$ cat src/rtl/multdiv_ctrl.sv
// rtl/multdiv_ctrl.sv - iterative signed multiply (radix-2 Booth) / divide (non-restoring) unit
`timescale 1ns/1ps
module multdiv_ctrl #(
   parameter int WIDTH = 32
) (
   input  logic             clock,
   input  logic             reset_n,
   input  logic [WIDTH-1:0] data_operandA,
   input  logic [WIDTH-1:0] data_operandB,
   input  logic             ctrl_MULT,
   input  logic             ctrl_DIV,
   output logic [WIDTH-1:0] data_result,
   output logic             data_exception,
   output logic             data_resultRDY,
   output logic             busy
);
   localparam int CW = $clog2(WIDTH) + 1;
   localparam logic [CW-1:0] LAST = CW'(WIDTH);
   localparam logic [WIDTH-1:0] MIN_NEG = {1'b1, {(WIDTH-1){1'b0}}};

   typedef enum logic [1:0] {S_IDLE, S_MULT, S_DIV, S_DONE} state_t;

   state_t           r_state;
   state_t           w_next;
   logic [CW-1:0]    r_cnt;
   logic [WIDTH:0]   r_acc;     // Booth upper word / division partial remainder, one guard bit
   logic [WIDTH-1:0] r_lo;      // multiplier bits / quotient bits
   logic             r_x;       // Booth extra bit
   logic [WIDTH-1:0] r_m;       // multiplicand / divisor magnitude
   logic             r_neg;
   logic             r_ovf;
   logic             r_dz;
   logic [WIDTH-1:0] r_result;
   logic             r_exc;

   logic             w_start;
   logic             w_last;
   logic             w_sub;
   logic [WIDTH:0]   w_opa;
   logic [WIDTH:0]   w_opb;
   logic [WIDTH:0]   w_sum;
   logic [WIDTH-1:0] w_abs_a;
   logic [WIDTH-1:0] w_abs_b;
   logic [WIDTH-1:0] w_quot;
   logic             w_mult_exc;

   assign w_start    = ctrl_MULT | ctrl_DIV;
   assign w_last     = (r_cnt == LAST);
   assign w_abs_a    = data_operandA[WIDTH-1] ? -data_operandA : data_operandA;
   assign w_abs_b    = data_operandB[WIDTH-1] ? -data_operandB : data_operandB;
   assign w_quot     = r_neg ? -r_lo : r_lo;
   assign w_mult_exc = (r_acc[WIDTH-1:0] != {WIDTH{r_lo[WIDTH-1]}});

   always_ff @(posedge clock or negedge reset_n) begin
      if (!reset_n) r_state <= S_IDLE;
      else          r_state <= w_next;
   end

   always_comb begin
      w_next = r_state;
      if (w_start) begin
         w_next = ctrl_MULT ? S_MULT : S_DIV;
      end else begin
         case (r_state)
            S_MULT, S_DIV: if (w_last) w_next = S_DONE;
            S_DONE:        w_next = S_IDLE;
            default:       w_next = r_state;
         endcase
      end
   end

   // Single shared adder: Booth add/sub of the multiplicand, or the non-restoring step
   always_comb begin
      w_opa = r_acc;
      w_opb = '0;
      w_sub = 1'b0;
      if (r_state == S_DIV) begin
         w_opa = {r_acc[WIDTH-1:0], r_lo[WIDTH-1]};
         w_opb = {1'b0, r_m};
         w_sub = ~r_acc[WIDTH];
      end else begin
         case ({r_lo[0], r_x})
            2'b01:   w_opb = {r_m[WIDTH-1], r_m};
            2'b10: begin
               w_opb = {r_m[WIDTH-1], r_m};
               w_sub = 1'b1;
            end
            default: w_opb = '0;
         endcase
      end
      w_sum = w_opa + (w_sub ? ~w_opb : w_opb) + {{WIDTH{1'b0}}, w_sub};
   end

   always_ff @(posedge clock or negedge reset_n) begin
      if (!reset_n) begin
         r_cnt    <= '0;
         r_acc    <= '0;
         r_lo     <= '0;
         r_x      <= 1'b0;
         r_m      <= '0;
         r_neg    <= 1'b0;
         r_ovf    <= 1'b0;
         r_dz     <= 1'b0;
         r_result <= '0;
         r_exc    <= 1'b0;
      end else if (w_start) begin
         r_cnt <= '0;
         r_acc <= '0;
         r_x   <= 1'b0;
         if (ctrl_MULT) begin
            r_m   <= data_operandA;
            r_lo  <= data_operandB;
            r_neg <= 1'b0;
            r_ovf <= 1'b0;
            r_dz  <= 1'b0;
         end else begin
            r_m   <= w_abs_b;
            r_lo  <= w_abs_a;
            r_neg <= data_operandA[WIDTH-1] ^ data_operandB[WIDTH-1];
            r_ovf <= (data_operandA == MIN_NEG) && (data_operandB == '1);
            r_dz  <= (data_operandB == '0);
            // Divide-by-zero skips the iterations and completes on the next edge
            if (data_operandB == '0) r_cnt <= LAST;
         end
      end else if (r_state == S_MULT || r_state == S_DIV) begin
         if (!w_last) begin
            r_cnt <= r_cnt + CW'(1);
            if (r_state == S_MULT) begin
               r_acc <= {w_sum[WIDTH], w_sum[WIDTH:1]};
               r_lo  <= {w_sum[0], r_lo[WIDTH-1:1]};
               r_x   <= r_lo[0];
            end else begin
               r_acc <= w_sum;
               r_lo  <= {r_lo[WIDTH-2:0], ~w_sum[WIDTH]};
            end
         end else if (r_state == S_MULT) begin
            r_result <= r_lo;
            r_exc    <= w_mult_exc;
         end else begin
            r_result <= r_dz ? '0 : w_quot;
            r_exc    <= r_dz | r_ovf;
         end
      end
   end

   assign data_result    = r_result;
   assign data_exception = r_exc;
   assign data_resultRDY = (r_state == S_DONE);
   assign busy           = (r_state != S_IDLE);
endmodule

$ cat config.mk
export PLATFORM = ihp-sg13g2
export DESIGN_NAME = multdiv_ctrl
export DESIGN_NICKNAME = d
export VERILOG_FILES = /design/src/rtl/multdiv_ctrl.sv
export SDC_FILE = /design/constraint.sdc
export NUM_CORES = 1
export LEC_CHECK = 0
export ABC_AREA = 1
export BUFFER_PORTS_ARGS = -buffer_cell sg13g2_buf_2
export CAP_MARGIN = 20
export CORE_AREA = 20 20 175 239
export CTS_CLUSTER_DIAMETER = 40
export DETAILED_ROUTE_END_ITERATION = 8
export DIE_AREA = 0 0 195 259
export PLACE_DENSITY = 0.8
export SLEW_MARGIN = 5
export SYNTH_ARGS = -nofsm -noshare
export SYNTH_HDL_FRONTEND = slang
export SYNTH_SLANG_ARGS = --single-unit
$ cat constraint.sdc
create_clock -name clock -period 3.51 [get_ports clock]
set_input_delay 0.1755 -clock clock [delete_from_list [all_inputs] [get_ports clock]]
set_output_delay 0.1755 -clock clock [all_outputs]
set_load 0.02 [all_outputs]
$ cat ihp-sg13g2_excerpts/config.mk
# From ihp-sg13g2/config.mk (excerpt)
# The design's config.mk overrides what is set with ?=.
export DONT_USE_CELLS += \
sg13g2_lgcp_1 \
sg13g2_sighold \
sg13g2_slgcp_1 \
sg13g2_dfrbp_2
export IO_PLACER_V ?= Metal2
export IO_PLACER_H ?= Metal3
export MIN_ROUTING_LAYER    ?= Metal2
export MAX_ROUTING_LAYER    ?= Metal5
$ cat ihp-sg13g2_excerpts/tech.lef
# From ihp-sg13g2/lef/sg13g2_tech.lef (excerpt)
LAYER Metal2
  TYPE ROUTING ;
  DIRECTION VERTICAL ;
  PITCH 0.48 ;
  WIDTH 0.20 ;
END Metal2
LAYER Metal3
  TYPE ROUTING ;
  DIRECTION HORIZONTAL ;
  PITCH 0.42 ;
  WIDTH 0.20 ;
END Metal3
LAYER Metal4
  TYPE ROUTING ;
  DIRECTION VERTICAL ;
  PITCH 0.48 ;
  WIDTH 0.20 ;
END Metal4
LAYER Metal5
  TYPE ROUTING ;
  DIRECTION HORIZONTAL ;
  PITCH 0.42 ;
  WIDTH 0.20 ;
END Metal5
# From ihp-sg13g2/lef/sg13g2_stdcell.lef (excerpt)
SITE CoreSite
  CLASS CORE ;
  SIZE 0.48 BY 3.78 ;
END CoreSite
$ cat ihp-sg13g2_excerpts/setRC.tcl
# From ihp-sg13g2/setRC.tcl (excerpt)
# kohm/um and pF/um, for estimates until the routed wires are extracted.
set_layer_rc -layer Metal2 -resistance 2.53519E-03 -capacitance 1.69121E-04
set_layer_rc -layer Metal3 -resistance 1.54329E-03 -capacitance 1.82832E-04
set_layer_rc -layer Metal4 -resistance 6.31424E-04 -capacitance 1.66454E-04
set_layer_rc -layer Metal5 -resistance 6.84051E-04 -capacitance 8.57431E-05
set_wire_rc -signal -resistance 2.07259E-03 -capacitance 1.73072E-04
set_wire_rc -clock -resistance 2.48603E-03 -capacitance 1.44812E-04
$ cat ihp-sg13g2_excerpts/cells.lib
/* Parts of the Liberty data used for synthesis and timing (excerpt, values as in the source).
   Cells: for some kinds of gate, the type with the most instances after synthesis of run 1. It also
   covers part of the worst setup path after layout of run 1. Delay tables are given for some arcs
   of that path. Further tables are examples, with their first few index points only. Everything
   else is left out. */
/* ihp-sg13g2/lib/sg13g2_stdcell_typ_1p20V_25C.lib */
library (sg13g2_stdcell_typ_1p20V_25C) {
  delay_model : table_lookup;
  capacitive_load_unit (1,pf);
  leakage_power_unit : "1pW";
  time_unit : "1ns";
  voltage_unit : "1V";
  nom_temperature : 25;
  nom_voltage : 1.2;
  operating_conditions (sg13g2_stdcell_typ_1p20V_25C) {
    process : 1;
    temperature : 25;
    voltage : 1.2;
  }
  power_lut_template (POWER_7x7ds1) {
    variable_1 : input_transition_time;
    variable_2 : total_output_net_capacitance;
  }
  lu_table_template (TIMING_DELAY_7x7ds1) {
    variable_1 : input_net_transition;
    variable_2 : total_output_net_capacitance;
  }
  power_lut_template (passive_POWER_7x1ds1) {
    variable_1 : input_transition_time;
  }
  cell (sg13g2_dfrbpq_1) {
    area : 48.9888;
    cell_leakage_power : 510.516;
    pin (Q) {
      direction : "output";
      function : "IQ";
      max_capacitance : 0.3;
      timing () {
        related_pin : "CLK";
        timing_sense : non_unate;
        timing_type : rising_edge;
        cell_rise (TIMING_DELAY_7x7ds1) {
          index_1 ("0.0186, 0.0966, 0.174, 0.3294, 0.6408, 1.263, 2.5074");
          index_2 ("0.001, 0.0234, 0.039, 0.0648, 0.108, 0.18, 0.3");
          values ( \
            "0.156312, 0.221556, 0.264872, 0.336742, 0.456284, 0.655461, 0.98727", \
            "0.193883, 0.259702, 0.303134, 0.374646, 0.494267, 0.693571, 1.02603", \
            "0.219552, 0.28525, 0.328671, 0.400172, 0.519756, 0.718981, 1.05283", \
            "0.258003, 0.323679, 0.367198, 0.438686, 0.558207, 0.75734, 1.0894", \
            "0.313349, 0.378983, 0.422406, 0.494019, 0.613563, 0.812697, 1.14462", \
            "0.389671, 0.455303, 0.498808, 0.570266, 0.689911, 0.889149, 1.22102", \
            "0.492522, 0.55849, 0.601935, 0.673454, 0.793027, 0.992345, 1.32417" \
          );
        }
      }
    }
    pin (CLK) {
      direction : "input";
      capacitance : 0.00276968;
      internal_power () {
        rise_power (passive_POWER_7x1ds1) {
          index_1 ("0.0186, 0.0966");
          values ( \
            "0.0110468, 0.0106605" \
          );
        }
      }
    }
    pin (D) {
      direction : "input";
      capacitance : 0.00141962;
    }
    pin (RESET_B) {
      direction : "input";
      capacitance : 0.00508666;
    }
    ff (IQ,IQN) {
      clear : "RESET_B'";
      clocked_on : "CLK";
      next_state : "D";
    }
  }
  cell (sg13g2_inv_1) {
    area : 5.4432;
    cell_leakage_power : 63.0032;
    pin (Y) {
      direction : "output";
      function : "!(A)";
      max_capacitance : 0.3;
    }
    pin (A) {
      direction : "input";
      capacitance : 0.00286745;
    }
  }
  cell (sg13g2_nand2_1) {
    area : 7.2576;
    cell_leakage_power : 81.2456;
    pin (Y) {
      direction : "output";
      function : "!(A*B)";
      max_capacitance : 0.3;
      internal_power () {
        related_pin : "B";
        rise_power (POWER_7x7ds1) {
          index_1 ("0.0186, 0.0966, 0.174");
          index_2 ("0.001, 0.0234, 0.039");
          values ( \
            "0.00191815, 0.00206323, 0.00203896", \
            "0.00176814, 0.00192937, 0.00193448", \
            "0.00188254, 0.00186873, 0.00190522" \
          );
        }
      }
    }
    pin (A) {
      direction : "input";
      capacitance : 0.00288593;
    }
    pin (B) {
      direction : "input";
      capacitance : 0.00297812;
    }
  }
  cell (sg13g2_nand2_2) {
    area : 10.8864;
    pin (Y) {
      direction : "output";
      function : "!(A*B)";
      max_capacitance : 0.6;
      timing () {
        related_pin : "B";
        timing_sense : negative_unate;
        timing_type : combinational;
        cell_fall (TIMING_DELAY_7x7ds1) {
          index_1 ("0.0186, 0.0966, 0.174, 0.3294, 0.6408, 1.263, 2.5074");
          index_2 ("0.001, 0.0468, 0.078, 0.1296, 0.216, 0.36, 0.6");
          values ( \
            "0.0335398, 0.133185, 0.199677, 0.309473, 0.493418, 0.799786, 1.31017", \
            "0.0573555, 0.170153, 0.237361, 0.347459, 0.53152, 0.838136, 1.34871", \
            "0.0707263, 0.201703, 0.271956, 0.383336, 0.567648, 0.874229, 1.38559", \
            "0.0874377, 0.253501, 0.332187, 0.450887, 0.638709, 0.946017, 1.45676", \
            "0.109149, 0.33448, 0.431088, 0.567201, 0.771483, 1.08904, 1.60204", \
            "0.141235, 0.454795, 0.580609, 0.752435, 0.993675, 1.34648, 1.8855", \
            "0.190172, 0.620193, 0.797667, 1.02807, 1.33693, 1.76615, 2.37824" \
          );
        }
      }
    }
    pin (A) {
      direction : "input";
      capacitance : 0.00559162;
    }
    pin (B) {
      direction : "input";
      capacitance : 0.00571313;
    }
  }
  cell (sg13g2_nor2_1) {
    area : 7.2576;
    cell_leakage_power : 82.9235;
    pin (Y) {
      direction : "output";
      function : "!(A+B)";
      max_capacitance : 0.3;
    }
    pin (A) {
      direction : "input";
      capacitance : 0.00304068;
    }
    pin (B) {
      direction : "input";
      capacitance : 0.00291906;
    }
  }
  cell (sg13g2_o21ai_1) {
    area : 9.072;
    cell_leakage_power : 126.64;
    pin (Y) {
      direction : "output";
      function : "!((A1+A2)*B1)";
      max_capacitance : 0.3;
    }
    pin (A1) {
      direction : "input";
      capacitance : 0.00337155;
    }
    pin (A2) {
      direction : "input";
      capacitance : 0.0033406;
    }
    pin (B1) {
      direction : "input";
      capacitance : 0.00320963;
    }
  }
}
Yosys cells after proc, flatten, opt, wreduce, memory -nomap -nowiden
Index checks and enable logic that the tools add are counted.
{"block": "op_classes", "addsub": 6, "n_eq_ne": 11, "mux": 38, "n_bitwise": 7, "n_reduce_logical": 13}
{"cell": "2-to-1 mux 32 bit", "n": 12}
{"cell": "2-to-1 mux 33 bit", "n": 7}
{"cell": "negator 32 bit", "n": 3}
{"cell": "== test 32 bit (second input constant)", "n": 2}
{"cell": "adder 33 x 1 -> 33 bit", "n": 1}
{"cell": "adder 33 bit", "n": 1}
{"cell": "NOT 33 bit", "n": 1}
{"cell": "logical NOT 32 bit", "n": 1}
{"cell": "!= test 32 bit", "n": 1}
{"cell": "2-to-1 mux 6 bit", "n": 5}
{"cell": "2-to-1 mux 1 bit", "n": 10}
{"cell": "adder 6 x 1 -> 6 bit (second input constant)", "n": 1}
{"cell": "== test 2 bit (second input constant)", "n": 3}
{"cell": "== test 6 bit (second input constant)", "n": 1}
{"cell": "2-to-1 mux 2 bit", "n": 3}
{"cell": "AND reduction 3 bit", "n": 2}
{"cell": "nonzero test 2 bit", "n": 3}
{"cell": "== test 2 x 1 -> 1 bit (second input constant)", "n": 2}
{"cell": "one-hot mux 2 bit (2 select lines)", "n": 1}
{"cell": "AND reduction 2 bit", "n": 2}
{"cell": "OR reduction 2 bit", "n": 2}
{"cell": "!= test 3 bit (second input constant)", "n": 1}
{"cell": "NOT 1 bit", "n": 3}
{"cell": "nonzero test 3 bit", "n": 1}
{"cell": "5 further kinds", "n": 6}
{"block": "word_totals", "ff_bits": 142, "output_inout_bits": 35, "word_cells": 86}

Logic depth before layout (Yosys ltp)
Gate-level depths: netlist of run 1.
{"block": "depth", "depth_word": 13, "depth_mapped": 41, "mapped_depth_nobuf": 40}

Worst setup path before layout of run 1
No wires, ideal clock.
{"block": "synth_path", "path_kind": "register to register", "start": "register r_state[1]", "end": "register r_acc[31]", "setup_ps": 118, "arrival_ps": 2500, "required_ps": 3392, "setup_slack_ps": 893, "stages_incl_launch_ff": 40, "path_buffers": 1, "path_cell_list": "dfrbpq_1 > inv_4 > nor2_2 > nand2_1 > nand2_1 > buf_8 > nand2_2 > inv_4 > a21o_1 > nand2b_1 > nand2_1 > nor2_1 > nand2_1 > nand2_2 > nand2_1 > nand2_1 > nand2_1 > nand2_2 > (+4 left out) > nand2_1 > nand2_2 > nand2_1 > nand2_1 > nand3_1 > nand2_2 > nand3_1 > nand2_1 > nand2_1 > nand2_2 > nand2_2 > nand2_1 > nand2b_1 > xnor2_1 > nand2_1 > nand2_1 > nand3_1 > nand2_1"}
{"block": "synth_between", "elab_chain_cells": 10}
{"item": "from (decl)", "line_no": "23", "rtl": "state_t r_state;"}
{"item": "from (signal assigned)", "line_no": "56", "rtl": "else r_state <= w_next;"}
{"item": "== test 2 bit", "line_no": "77, 125"}
{"item": "2-to-1 mux 33 bit", "line_no": "77", "rtl": "if (r_state == S_DIV) begin"}
{"item": "NOT 33 bit", "line_no": "91", "rtl": "w_sum = w_opa + (w_sub ? ~w_opb : w_opb) + {{WIDTH{1'b0}}, w_sub};"}
{"item": "2-to-1 mux 33 bit", "line_no": "91"}
{"item": "adder 33 bit", "line_no": "91"}
{"item": "adder 33 x 1 -> 33 bit", "line_no": "91"}
{"item": "2-to-1 mux 32 bit", "line_no": "128", "rtl": "if (r_state == S_MULT) begin"}
{"item": "2-to-1 mux 33 bit", "line_no": "126", "rtl": "if (!w_last) begin"}
{"item": "2-to-1 mux 33 bit", "line_no": "125", "rtl": "end else if (r_state == S_MULT || r_state == S_DIV) begin"}
{"item": "2-to-1 mux 33 bit", "line_no": "106", "rtl": "end else if (w_start) begin"}
{"item": "to (signal assigned)", "line_no": "129", "rtl": "r_acc <= {w_sum[WIDTH], w_sum[WIDTH:1]};"}
{"item": "to (signal assigned)", "line_no": "133", "rtl": "r_acc <= w_sum;"}
{"item": "to (decl)", "line_no": "26", "rtl": "logic [WIDTH:0] r_acc;"}
Several ways; a longest one is shown, not always the timed one. The select of a mux whose other input is x is not followed.
A chain may end at the register's enable or synchronous reset.

Worst setup path in the final report of run 1
{"block": "layout_path", "start": "register r_state[1]", "end": "register r_acc[29]"}
The elaborated chain is that of the path after synthesis.

Cells and area after synthesis of run 1, for the excerpt's cell types
{"cell": "nand2_1", "n": 266, "total_area_um2": 1930.5}
{"cell": "nor2_1", "n": 151, "total_area_um2": 1095.9}
{"cell": "dfrbpq_1", "n": 142, "total_area_um2": 6956.4}
{"cell": "o21ai_1", "n": 141, "total_area_um2": 1279.2}
{"cell": "inv_1", "n": 140, "total_area_um2": 762.0}
{"cell": "nand2_2", "n": 28, "total_area_um2": 304.8}
{"cell": "types not in the excerpt (26)", "n": 707, "total_area_um2": 7410.0}
{"cell": "all cells", "n": 1575, "total_area_um2": 19738.8}

Worst setup path after layout of run 1, arc by arc
With extracted wires. A load is pins plus wire; the timer also models wire resistance, so a delay can differ from the table's value at that load.
{"block": "layout_launch", "path_kind": "register to register", "launch_clk_at_ns": 0.3704}
{"cell": "dfrbpq_1", "arc": "CLK -> Q", "edge_in_out": "rise -> rise", "wire_delay_in_ns": 0.0000, "input_transition_ns": 0.0279, "load_cap_pF": 0.0268, "arc_delay_ns": 0.2352}
{"cell": "nand2_2", "arc": "B -> Y", "edge_in_out": "rise -> fall", "wire_delay_in_ns": 0.0002, "input_transition_ns": 0.1143, "load_cap_pF": 0.0324, "arc_delay_ns": 0.1402}
{"cell": "nand2_1", "arc": "A -> Y", "edge_in_out": "fall -> rise", "wire_delay_in_ns": 0.0004, "input_transition_ns": 0.1136, "load_cap_pF": 0.0110, "arc_delay_ns": 0.0864}
{"cell": "nand2_2", "arc": "B -> Y", "edge_in_out": "rise -> fall", "wire_delay_in_ns": 0.0001, "input_transition_ns": 0.0690, "load_cap_pF": 0.0376, "arc_delay_ns": 0.1346}
{"cell": "nand2_2", "arc": "A -> Y", "edge_in_out": "fall -> rise", "wire_delay_in_ns": 0.0012, "input_transition_ns": 0.1238, "load_cap_pF": 0.0292, "arc_delay_ns": 0.1028}
{"cell": "buf_2", "arc": "A -> X", "edge_in_out": "rise -> rise", "wire_delay_in_ns": 0.0004, "input_transition_ns": 0.0876, "load_cap_pF": 0.0258, "arc_delay_ns": 0.1274}
{"cell": "a21oi_1", "arc": "A1 -> Y", "edge_in_out": "rise -> fall", "wire_delay_in_ns": 0.0002, "input_transition_ns": 0.0634, "load_cap_pF": 0.0100, "arc_delay_ns": 0.0970}
{"cell": "nand2b_1", "arc": "B -> Y", "edge_in_out": "fall -> rise", "wire_delay_in_ns": 0.0002, "input_transition_ns": 0.0798, "load_cap_pF": 0.0083, "arc_delay_ns": 0.0720}
{"cell": "nand2_1", "arc": "B -> Y", "edge_in_out": "rise -> fall", "wire_delay_in_ns": 0.0000, "input_transition_ns": 0.0566, "load_cap_pF": 0.0078, "arc_delay_ns": 0.0774}
{"cell": "nand3_1", "arc": "A -> Y", "edge_in_out": "fall -> rise", "wire_delay_in_ns": 0.0001, "input_transition_ns": 0.0636, "load_cap_pF": 0.0064, "arc_delay_ns": 0.0572}
{"cell": "nand2_2", "arc": "A -> Y", "edge_in_out": "rise -> fall", "wire_delay_in_ns": 0.0001, "input_transition_ns": 0.0561, "load_cap_pF": 0.0140, "arc_delay_ns": 0.0691}
{"cell": "nand2_1", "arc": "A -> Y", "edge_in_out": "fall -> rise", "wire_delay_in_ns": 0.0001, "input_transition_ns": 0.0572, "load_cap_pF": 0.0075, "arc_delay_ns": 0.0550}
{"cell": "(+15 left out)"}
{"cell": "nand2_1", "arc": "A -> Y", "edge_in_out": "fall -> rise", "wire_delay_in_ns": 0.0000, "input_transition_ns": 0.0467, "load_cap_pF": 0.0066, "arc_delay_ns": 0.0483}
{"cell": "nand2_2", "arc": "A -> Y", "edge_in_out": "rise -> fall", "wire_delay_in_ns": 0.0000, "input_transition_ns": 0.0414, "load_cap_pF": 0.0111, "arc_delay_ns": 0.0574}
{"cell": "nand2_1", "arc": "A -> Y", "edge_in_out": "fall -> rise", "wire_delay_in_ns": 0.0002, "input_transition_ns": 0.0524, "load_cap_pF": 0.0064, "arc_delay_ns": 0.0497}
{"cell": "nand2_2", "arc": "A -> Y", "edge_in_out": "rise -> fall", "wire_delay_in_ns": 0.0000, "input_transition_ns": 0.0411, "load_cap_pF": 0.0094, "arc_delay_ns": 0.0532}
{"cell": "nand2_1", "arc": "A -> Y", "edge_in_out": "fall -> rise", "wire_delay_in_ns": 0.0001, "input_transition_ns": 0.0457, "load_cap_pF": 0.0070, "arc_delay_ns": 0.0492}
{"cell": "nand2_2", "arc": "A -> Y", "edge_in_out": "rise -> fall", "wire_delay_in_ns": 0.0001, "input_transition_ns": 0.0433, "load_cap_pF": 0.0172, "arc_delay_ns": 0.0721}
{"cell": "a21oi_1", "arc": "A1 -> Y", "edge_in_out": "fall -> rise", "wire_delay_in_ns": 0.0003, "input_transition_ns": 0.0695, "load_cap_pF": 0.0064, "arc_delay_ns": 0.0967}
{"cell": "xor2_1", "arc": "B -> X", "edge_in_out": "rise -> rise", "wire_delay_in_ns": 0.0000, "input_transition_ns": 0.0843, "load_cap_pF": 0.0096, "arc_delay_ns": 0.1510}
{"cell": "nand2_1", "arc": "A -> Y", "edge_in_out": "rise -> fall", "wire_delay_in_ns": 0.0001, "input_transition_ns": 0.1064, "load_cap_pF": 0.0082, "arc_delay_ns": 0.0918}
{"cell": "nand2_1", "arc": "A -> Y", "edge_in_out": "fall -> rise", "wire_delay_in_ns": 0.0001, "input_transition_ns": 0.0742, "load_cap_pF": 0.0088, "arc_delay_ns": 0.0652}
{"cell": "nand2_1", "arc": "A -> Y", "edge_in_out": "rise -> fall", "wire_delay_in_ns": 0.0001, "input_transition_ns": 0.0557, "load_cap_pF": 0.0050, "arc_delay_ns": 0.0591}
{"cell": "nand2_1", "arc": "A -> Y", "edge_in_out": "fall -> rise", "wire_delay_in_ns": 0.0000, "input_transition_ns": 0.0558, "load_cap_pF": 0.0022, "arc_delay_ns": 0.0368}
{"block": "layout_capture", "arrival_ns": 3.4273, "required_ns": 3.7617, "setup_slack_ns": 0.3344}

==> results.cfg, run 1 <==
[drt]
dr.pass1.iters = 5
wl_um = 45000
wl_per_cell_um = 25.1
route.metal4.wl_um = 4040
wl_metal3_um = 17200
vias = 11700
ant_nets = 0
drc_errors = 0
via_per_inst = 6.51
top_layer = Metal4
wl_metal2_um = 23700
drtIter0Drc = 859

[sta]
finalCritPeriodShare_pct = 90.5
finalClockSkew_ns = 0.00607
fmax_mhz = 315
hold_slack_ns = 0.0401
drv_slew = 0
setup_viol = 0
tightestPinTransition_ns = 0.322
max_slew_margin_pct = 87.2
period_needed_ns = 3.18
drv_fanout = 1
finalHoldViolCount = 0
fin_tns_setup_ns = 0

[critical_path]
worstSetupPathType = reg -> reg
arrival_ns = 3.43
cpPeakStageDelay_ns = 0.24
crit_path_frequent_cell = nand2_1
cp.required_ns = 3.76
critPathCaptureType = flip-flop
critPathSlowestCell = dfrbpq_1
rr_endpoint = r_acc[29]$_DFFE_PN0P_
r2r_setup_slack_ns = 0.33
rr_worst_depth = 38
cp-startpoint = r_state[1]$_DFFE_PN0P_
crit_fanout = 7
r2r_start = r_state[1]$_DFFE_PN0P_
worstSetupStartpointType = flip-flop

[clocking]
insertion_delay_ns = 0.37
cts_root_buffer = buf_8
cts_sinks = 142
clk_pin_slew_ns = 0.03
cts_tree = done
cts_hold_repair.buffers = 0
cts_buffers = 49
h-tree-depth = 5
clk_path_buf_depth = 3

[outcome]
status = complete, but fails checks
violations = fanout limit

[placed_design]
gp_congestion = 0.521
dpl.cell_count = 1728
dp.final_hpwl_um = 36100
port-buffer-count = 102
place_area_um2 = 20900

[synth]
yosys_warnings = 1
synth_top_area_share_pct = 35.2
synth_common_cells = 266 x nand2_1, 151 x nor2_1, 142 x dfrbpq_1
synth.yosys.seq_area_share_pct = 35.2
synth_area_per_cell_um2 = 12.5
syn_area_um2 = 19700
ys_types = 32
yosysTopAreaCell = dfrbpq_1
yosys-top-cells-area = dfrbpq_1 35%, nand2_1 9.8%, o21ai_1 6.5%
synthFlopType = dfrbpq_1
syn_inst = 1575
ys_ff_latch = 142
synth_most_common_cell = nand2_1
synthesis.nets = 1643

[power_and_ir_drop]
ir_worst_vdd_mv = 8.70
p_per_area_nw_per_um2 = 315
fin_total_pwr_mw = 7.08
power_leakage_nw = 798

[worst_hold_path]
min_path_type = in -> reg
min-delay-start = data_operandA[0]
hold_depth = 3
hold_end = r_m[0]$_DFFE_PN0P_

[grt]
grtUsageTotal_pct = 11.8
antenna_found_initial = 0
grt_pass1_vias = 10700
grt_overflow = 0
grt_max_degree = 17
grt_pass1_wl_um = 69700

[floorplanning]
n_tap_cell = 0
die-width_um = 195
die_h_um = 259
io_pins = 103
core_area_um2 = 33300
initial_core_util_pct = 59.3
rows = 57
die-area_um2 = 50500

[flow_run]
max_cap_violations = 0

[cells_and_area]
syn_to_final_growth_pct = 13.9
antenna_cells = 0
fin_cells = 1793
drive_gt1_share_pct = 13.9
final_area_um2 = 22500
nNetsFinal = 1849
==> cell families after synthesis <==
| logic type | count (synthesis) | synth area share [%] |
|---|---|---|
| DFF | 142 | 35.2 |
| xor gates and xnor gates | 79 | 5.81 |
| AOI/OAI and AO/OA | 400 | 19.9 |
| buffers and inverters | 245 | 8.58 |
| and+or+nand+nor | 709 | 30.5 |
==> metal layers <==
layer / global-route usage [%] / vias to the layer above
Metal5: 0 / -
Metal4: 1.20 / 0
Metal3: 15.6 / 574
Metal2: 32.7 / 5291
Metal1: - / 5801
==> timing repair <==
item                                   in CTS  in global routing
setup buffers                               0                  2
gates resized for setup                     0                  2
endpoints found under the hold margin       0                  0
setup endpoints to repair                   0                  5
==> area by class of cell <==
cell class	instances	area, um2
sequential	142	6960
fill	1722	10800
clock buffer	49	1500
inverter	165	965
multi-input combinational	1188	11100
timing repair buffer	235	1890
clock inverter	14	76.2
==> power breakdown <==
group	total (mW)	internal [mW]	switching, mW
registers	2.94	2.74	0.197
clock network	1.97	1.36	0.603
logic	2.18	0.830	1.35
==> worst max-delay path, delay by kind of cell (launching register included) <==
| kind | cells | cell delay (ns) |
|---|---|---|
| buffers and inverters | 1 | 0.13 |
| xor gates and xnor gates | 1 | 0.15 |
| and+or+nand+nor | 34 | 2.35 |
| DFF | 1 | 0.24 |
| AOI/OAI and AO/OA | 2 | 0.20 |
==> worst max path at each step <==
stage | to | slack, ns | cells past startpoint
floorplan | r_acc[31]$_DFFE_PN0P_ | 0.89 | 39
global route | r_acc[31]$_DFFE_PN0P_ | -0.002 | 39
finish | r_acc[29]$_DFFE_PN0P_ | 0.33 | 38
detailed placement | r_acc[29]$_DFFE_PN0P_ | 0.25 | 38
CTS | r_acc[29]$_DFFE_PN0P_ | 0.18 | 38
global placement | r_acc[29]$_DFFE_PN0P_ | 0.36 | 37
==> layout by cell type, fill, tap and decap left out, drive strengths merged <==
| cell | count |
|---|---|
| nand4 | 19 |
| a21oi | 136 |
| nand3b | 23 |
| a21o | 21 |
| xnor2 | 58 |
| nor2 | 177 |
| buf | 284 |
| nand2b | 48 |
| inv | 179 |
| nor4 | 13 |
| o21ai | 141 |
| xor2 | 21 |
| nand3 | 77 |
| and3 | 1 |
| and2 | 5 |
| nor3 | 25 |
| dfrbpq | 142 |
| nor2b | 27 |
| a221oi | 5 |
| nand2 | 294 |
| a22oi | 97 |
==> metrics by stage <==
| stage | setup WS (ns) | utilization (%) |
|---|---|---|
| 6_report | 0.334 | 67.5 |
| 5_1_grt | -0.00150 | 67.5 |
| 4_1_cts | 0.183 | 67.5 |
| 3_5_place_dp | 0.249 | 62.7 |
| 3_3_place_gp | 0.357 | 62.7 |
| 2_1_floorplan | 0.893 | - |
==> state kept, by name, summed over array words and instances, names as in the netlist <==
| register | flops |
|---|---|
| r_m | 32 |
| data_exception | 1 |
| r_acc | 33 |
| r_dz | 1 |
| r_lo | 32 |
| r_state | 2 |
| r_x | 1 |
| data_result | 32 |
| r_ovf | 1 |
| r_neg | 1 |
| r_cnt | 6 |
Note: power is estimated with default switching activity, not from simulation.
==> run 2, diff against run 1 <==
--- a/config.mk
+++ b/config.mk
@@ -13,7 +13,8 @@
 export DETAILED_ROUTE_END_ITERATION = 8
 export DIE_AREA = 0 0 195 259
 export PLACE_DENSITY = 0.8
-export SLEW_MARGIN = 5
+export RECOVER_POWER = 25
+export SLEW_MARGIN = 20
 export SYNTH_ARGS = -nofsm -noshare
 export SYNTH_HDL_FRONTEND = slang
 export SYNTH_SLANG_ARGS = --single-unit
==> constraint.sdc (replaced) <==
create_clock -name clock -period 3.4 [get_ports clock]
set_input_delay 0.17 -clock clock [delete_from_list [all_inputs] [get_ports clock]]
set_output_delay 0.17 -clock clock [all_outputs]
set_load 0.02 [all_outputs]
==> run 2 against run 1 <==
Compared with the run above:
- the run still ends with fanout limit unresolved
- clock power is 2% higher
- final cell count hardly changed
- total power is 2.8% higher
- first-iteration DRC count is 3.7% lower
- maximum frequency is 2.1% higher
- non-clock buffer count is 1 higher
- critical endpoint is now r_acc[31]$_DFFE_PN0P_
- global-route usage is 0.11 points lower
- wire length is 0.71% lower
- utilization hardly changed
- largest power group unchanged
- critical path depth is 1 higher
==> results.cfg, run 2 (synthesis results as in run 1) <==
[grt]
grt_overflow = 0
grt_max_degree = 17
antenna_found_initial = 0
grt_pass1_vias = 10700
grt_pass1_wl_um = 69100
grtUsageTotal_pct = 11.6

[cells_and_area]
fin_cells = 1794
final_cell_mix = 264 x nand2_1, 154 x inv_1, 151 x nor2_1
drive_gt1_share_pct = 13.9
top_register = r_acc
antenna_cells = 0
nNetsFinal = 1850
layout_commonest_cell = nand2_1
nFillCells = 1715
largest_reg_flops = 33
multi_input_area_um2 = 11100
syn_to_final_growth_pct = 14.0
seqCellArea_um2 = 6960

[placed_design]
dpl.cell_count = 1731
gp_congestion = 0.527
port-buffer-count = 102
dp.final_hpwl_um = 35900

[drt]
drtIter0Drc = 827
wl_per_cell_um = 24.9
drc_errors = 0
dr.pass1.iters = 5
vias = 11500
ant_nets = 0
wl_um = 44700
via_per_inst = 6.43

[clocking]
clk_pin_slew_ns = 0.03
postCtsSetupBuffers = 0
h-tree-depth = 5
cts_tree = done
cts_buffers = 49
cts_sinks = 142
clk_path_buf_depth = 3
cts_root_buffer = buf_8
insertion_delay_ns = 0.37

[sta]
max_slew_margin_pct = 80.3
drv_fanout = 1
fmax_mhz = 322
rsz0062_at_grt = no
drv_slew = 0
tightestPinTransition_ns = 0.493
setup_viol = 0
finalClockSkew_ns = 0.00901
period_needed_ns = 3.11
finalHoldViolCount = 0
finalCritPeriodShare_pct = 91.5
fin_tns_setup_ns = 0

[power_and_ir_drop]
power_leakage_nw = 803
swShare_pct = 30.1
internal_power_mw = 5.09
p_switching_mw = 2.19
ir_worst_vdd_mv = 8.20
p_per_area_nw_per_um2 = 324
clockPowerShare_pct = 27.6
pwr-share-seq_pct = 41.7
p_comb_share_pct = 30.7

[critical_path]
worstSetupStartpointType = flip-flop
crit_fanout = 5
crit_path_frequent_cell = nand2_1
critPathSlowestCell = dfrbpq_1
critPathCaptureType = flip-flop
cpPeakStageDelay_ns = 0.23
worstSetupPathType = reg -> reg
arrival_ns = 3.36
cp.required_ns = 3.65

[floorplanning]
die_h_um = 259
rows = 57
die-area_um2 = 50500
core_area_um2 = 33300
n_tap_cell = 0
io_pins = 103
die-width_um = 195
initial_core_util_pct = 59.3

[flow_run]
max_cap_violations = 0

[worst_hold_path]
min_path_type = in -> reg

[outcome]
status = complete, but fails checks
violations = fanout limit
[run 2: final cells by class]
type,instances,area share [%]
Clock inverter,14,0.339
Sequential cell,142,30.9
Inverter,165,4.29
Multi-Input combinational cell,1188,49.3
Clock buffer,49,6.68
Timing Repair Buffer,236,8.43
[run 2: timing repair]
action / in CTS / in global routing
resized for setup: 0 / 3
endpoints found under the setup margin: 0 / 5
hold buffers: 0 / 0
[run 2: metal layers]
| metal | GRT usage (%) | vias to the layer above | part of all wire (%) | routed length [um] |
|---|---|---|---|---|
| Metal5 | 0 | - | 0.085 | 38 |
| Metal4 | 0.870 | 4 | 9.1 | 4070 |
| Metal3 | 15.5 | 564 | 38 | 17000 |
| Metal2 | 32.5 | 5182 | 53 | 23600 |
| Metal1 | - | 5792 | - | - |
[run 2: metrics by stage]
step	total power, mW	setup slack, ns	cell area, um2	utilization [%]	hold WS (ns)
after floorplan	4.62	0.783	19700	-	0.267
after global placement	5.19	0.375	20900	62.8	0.282
after detailed placement	5.24	0.278	20900	62.8	0.281
after CTS	7.27	0.213	22500	67.5	0.00715
after global routing	7.66	0.00484	22500	67.6	0.0112
final	7.28	0.291	22500	67.6	0.0365
[run 2: critical path: cells and delay by family (launching register included)]
family / cells / cell delay (ns)
buf+inv: 2 / 0.18
flops: 1 / 0.23
xor+xnor: 1 / 0.12
simple gates: 34 / 2.25
compound gates: 2 / 0.21
[run 2: path summary, 6_finish.rpt]
| check | startpoint | end | slack, ns | depth (start not counted) |
|---|---|---|---|---|
| max | r_state[0]$_DFFE_PN0P_ | r_acc[31]$_DFFE_PN0P_ | 0.29 | 39 |
| max in group asynchronous | reset_n | r_m[12]$_DFFE_PN0P_ | 2.30 | 5 |
| min reg2reg | r_neg$_DFFE_PN0P_ | r_neg$_DFFE_PN0P_ | 0.29 | 2 |
| min in group asynchronous | reset_n | r_m[15]$_DFFE_PN0P_ | 0.26 | 2 |
| max reg2reg | r_state[0]$_DFFE_PN0P_ | r_acc[31]$_DFFE_PN0P_ | 0.29 | 39 |
| min | data_operandA[7] | r_m[7]$_DFFE_PN0P_ | 0.04 | 3 |
[run 2: power by group through the flow]
stage | clock (mW) | sequential [mW] | combinational [mW]
3_5_place_dp | 0 | 3.05 | 2.19
2_1_floorplan | 0 | 3.09 | 1.53
6_report | 2.01 | 3.04 | 2.24
5_1_grt | 2.11 | 3.07 | 2.48
4_1_cts | 2.02 | 3.04 | 2.22
3_3_place_gp | 0 | 3.04 | 2.16
==> run 3, diff against run 2 <==
--- a/config.mk
+++ b/config.mk
@@ -9,6 +9,7 @@
 export BUFFER_PORTS_ARGS = -buffer_cell sg13g2_buf_2
 export CAP_MARGIN = 20
 export CORE_AREA = 20 20 175 239
+export CTS_BUF_LIST = sg13g2_buf_2
 export CTS_CLUSTER_DIAMETER = 40
 export DETAILED_ROUTE_END_ITERATION = 8
 export DIE_AREA = 0 0 195 259
==> run 3 against run 2 <==
Compared with the run above:
- the run still ends with fanout limit unresolved
- final cell count is 4.6% higher
- count of clock-buffer cells in the layout stayed put
- largest power group unchanged
- flip-flop and latch count stayed put
- die area stayed put
- highest routed layer unchanged
- wire length is 5.3% higher
==> results.cfg, run 3 (synthesis results as in run 1) <==
[outcome]
status = complete, but fails checks
violations = fanout limit

[clocking]
cts_tree = done
cts_sinks = 142
h-tree-depth = 5
clk_path_buf_depth = 3
insertion_delay_ns = 0.44
cts_buffers = 49
cts_root_buffer = buf_2
clk_pin_slew_ns = 0.05

[cells_and_area]
final_area_um2 = 22700
nNetsFinal = 1932
syn_to_final_growth_pct = 15.0
fin_cells = 1876
largest_reg_flops = 33
layout_commonest_cell = nand2_1
top_register = r_acc
antenna_cells = 0
final_util_pct = 68.2
final_cell_mix = 263 x nand2_1, 153 x inv_1, 149 x buf_2
drive_gt1_share_pct = 13.8

[power_and_ir_drop]
clockPowerShare_pct = 12.1
p_switching_mw = 2.04
pwr-share-seq_pct = 49.8
swShare_pct = 33.6
p_comb_share_pct = 38.1
power_leakage_nw = 784
internal_power_mw = 4.03
p_per_area_nw_per_um2 = 267
ir_worst_vdd_mv = 8.88
fin_total_pwr_mw = 6.07

[drt]
ant_nets = 0
vias = 12100
wl_metal2_um = 24600
wl_per_cell_um = 25.1
dr.pass1.iters = 5
route.metal4.wl_um = 4700
wl_metal3_um = 17600
drtIter0Drc = 940
wl_um = 47000
via_per_inst = 6.43
drc_errors = 0

[placed_design]
preCtsSetupSlack_ns = 0.278
place_area_um2 = 20900
port-buffer-count = 102
dpl.cell_count = 1731
gp_congestion = 0.527
dp.final_hpwl_um = 35900

[floorplanning]
die-area_um2 = 50500
die-width_um = 195
io_pins = 103
rows = 57
core_area_um2 = 33300
n_tap_cell = 0
initial_core_util_pct = 59.3
die_h_um = 259

[critical_path]
cp.required_ns = 3.70
critPathSlowestCell = dlygate4sd3_1
worstSetupPathType = in -> reg
crit_fanout = 5
worstSetupStartpointType = input pin
crit_path_frequent_cell = nor2_2
critPathCaptureType = flip-flop
arrival_ns = 3.53
cpPeakStageDelay_ns = 0.38

[grt]
antenna_found_initial = 0
grtUsageTotal_pct = 12.1
grt_pass1_vias = 11000
grt_pass1_wl_um = 72100
grt_max_degree = 17
grt_overflow = 0

[sta]
tightestPinTransition_ns = 0.483
setup_viol = 0
fin_tns_setup_ns = 0
max_slew_margin_pct = 80.8
drv_fanout = 1
finalClockSkew_ns = 0.0251
final.setup.worst_slack_ns = 0.172
period_needed_ns = 3.23
hold_slack_ns = 0.0526
rsz0062_at_grt = no
fmax_mhz = 310
drv_slew = 0
finalHoldViolCount = 0
finalCritPeriodShare_pct = 94.9

[flow_run]
max_cap_violations = 0

[worst_hold_path]
min_path_type = in -> reg
## run 3: cell types whose count changed in the layout (fill, tap and decap cells not counted), sizes merged
cell	previous run	this run
dlygate4sd3	0	70
dlygate4sd2	0	1
buf	285	296
## run 3: critical path, delay by kind of cell
| kind | cells | cell delay, ns |
|---|---|---|
| AO/OA/AOI/OAI | 1 | 0.09 |
| buffers and inverters | 8 | 0.96 |
| AND/OR/NAND/NOR | 21 | 2.18 |
| XOR/XNOR | 1 | 0.10 |
## run 3: power by group through the flow
stage | logic (mW) | registers, mW | clock network, mW
finish | 2.31 | 3.02 | 0.735
global route | 2.56 | 3.05 | 0.817
CTS | 2.28 | 3.02 | 0.726
detailed placement | 2.19 | 3.05 | 0
global placement | 2.16 | 3.04 | 0
floorplan | 1.53 | 3.09 | 0
## run 3: cell type report
| type | instances | area, um2 |
|---|---|---|
| timing repair buffer | 318 | 3130 |
| sequential | 142 | 6960 |
| clock inverter | 14 | 76.2 |
| clock buffer | 49 | 445 |
| fill | 1707 | 10600 |
| multi-input combinational | 1188 | 11100 |
| inverter | 165 | 967 |
## run 3: worst paths after layout
kind                       cells after the start                          end                  startpoint  slack [ns]
setup / recovery                              31          r_m[29]$_DFFE_PN0P_            data_operandB[0]        0.17
hold / removal                                 4           r_m[9]$_DFFE_PN0P_            data_operandB[9]        0.05
setup reg to reg                              34  data_result[31]$_DFFE_PN0P_         r_lo[0]$_DFFE_PN0P_        0.33
hold reg to reg                                2   data_result[2]$_DFFE_PN0P_  data_result[2]$_DFFE_PN0P_        0.30
max in group asynchronous                      5           r_m[9]$_DFFE_PN0P_                     reset_n        2.35
min in group asynchronous                      2              r_x$_DFFE_PN0P_                     reset_n        0.20
## run 3: what timing repair did
action	CTS	global route
setup endpoints to repair	0	13
setup buffers	0	12
hold buffers	65	6
endpoints found under the hold margin	37	5
gates resized for setup	0	14
## run 3: metal layers
metal	share of wire, %	GRT usage (%)
Metal2	52	33.9
Metal3	37	15.9
Metal4	10	1.27
Metal5	0.16	0
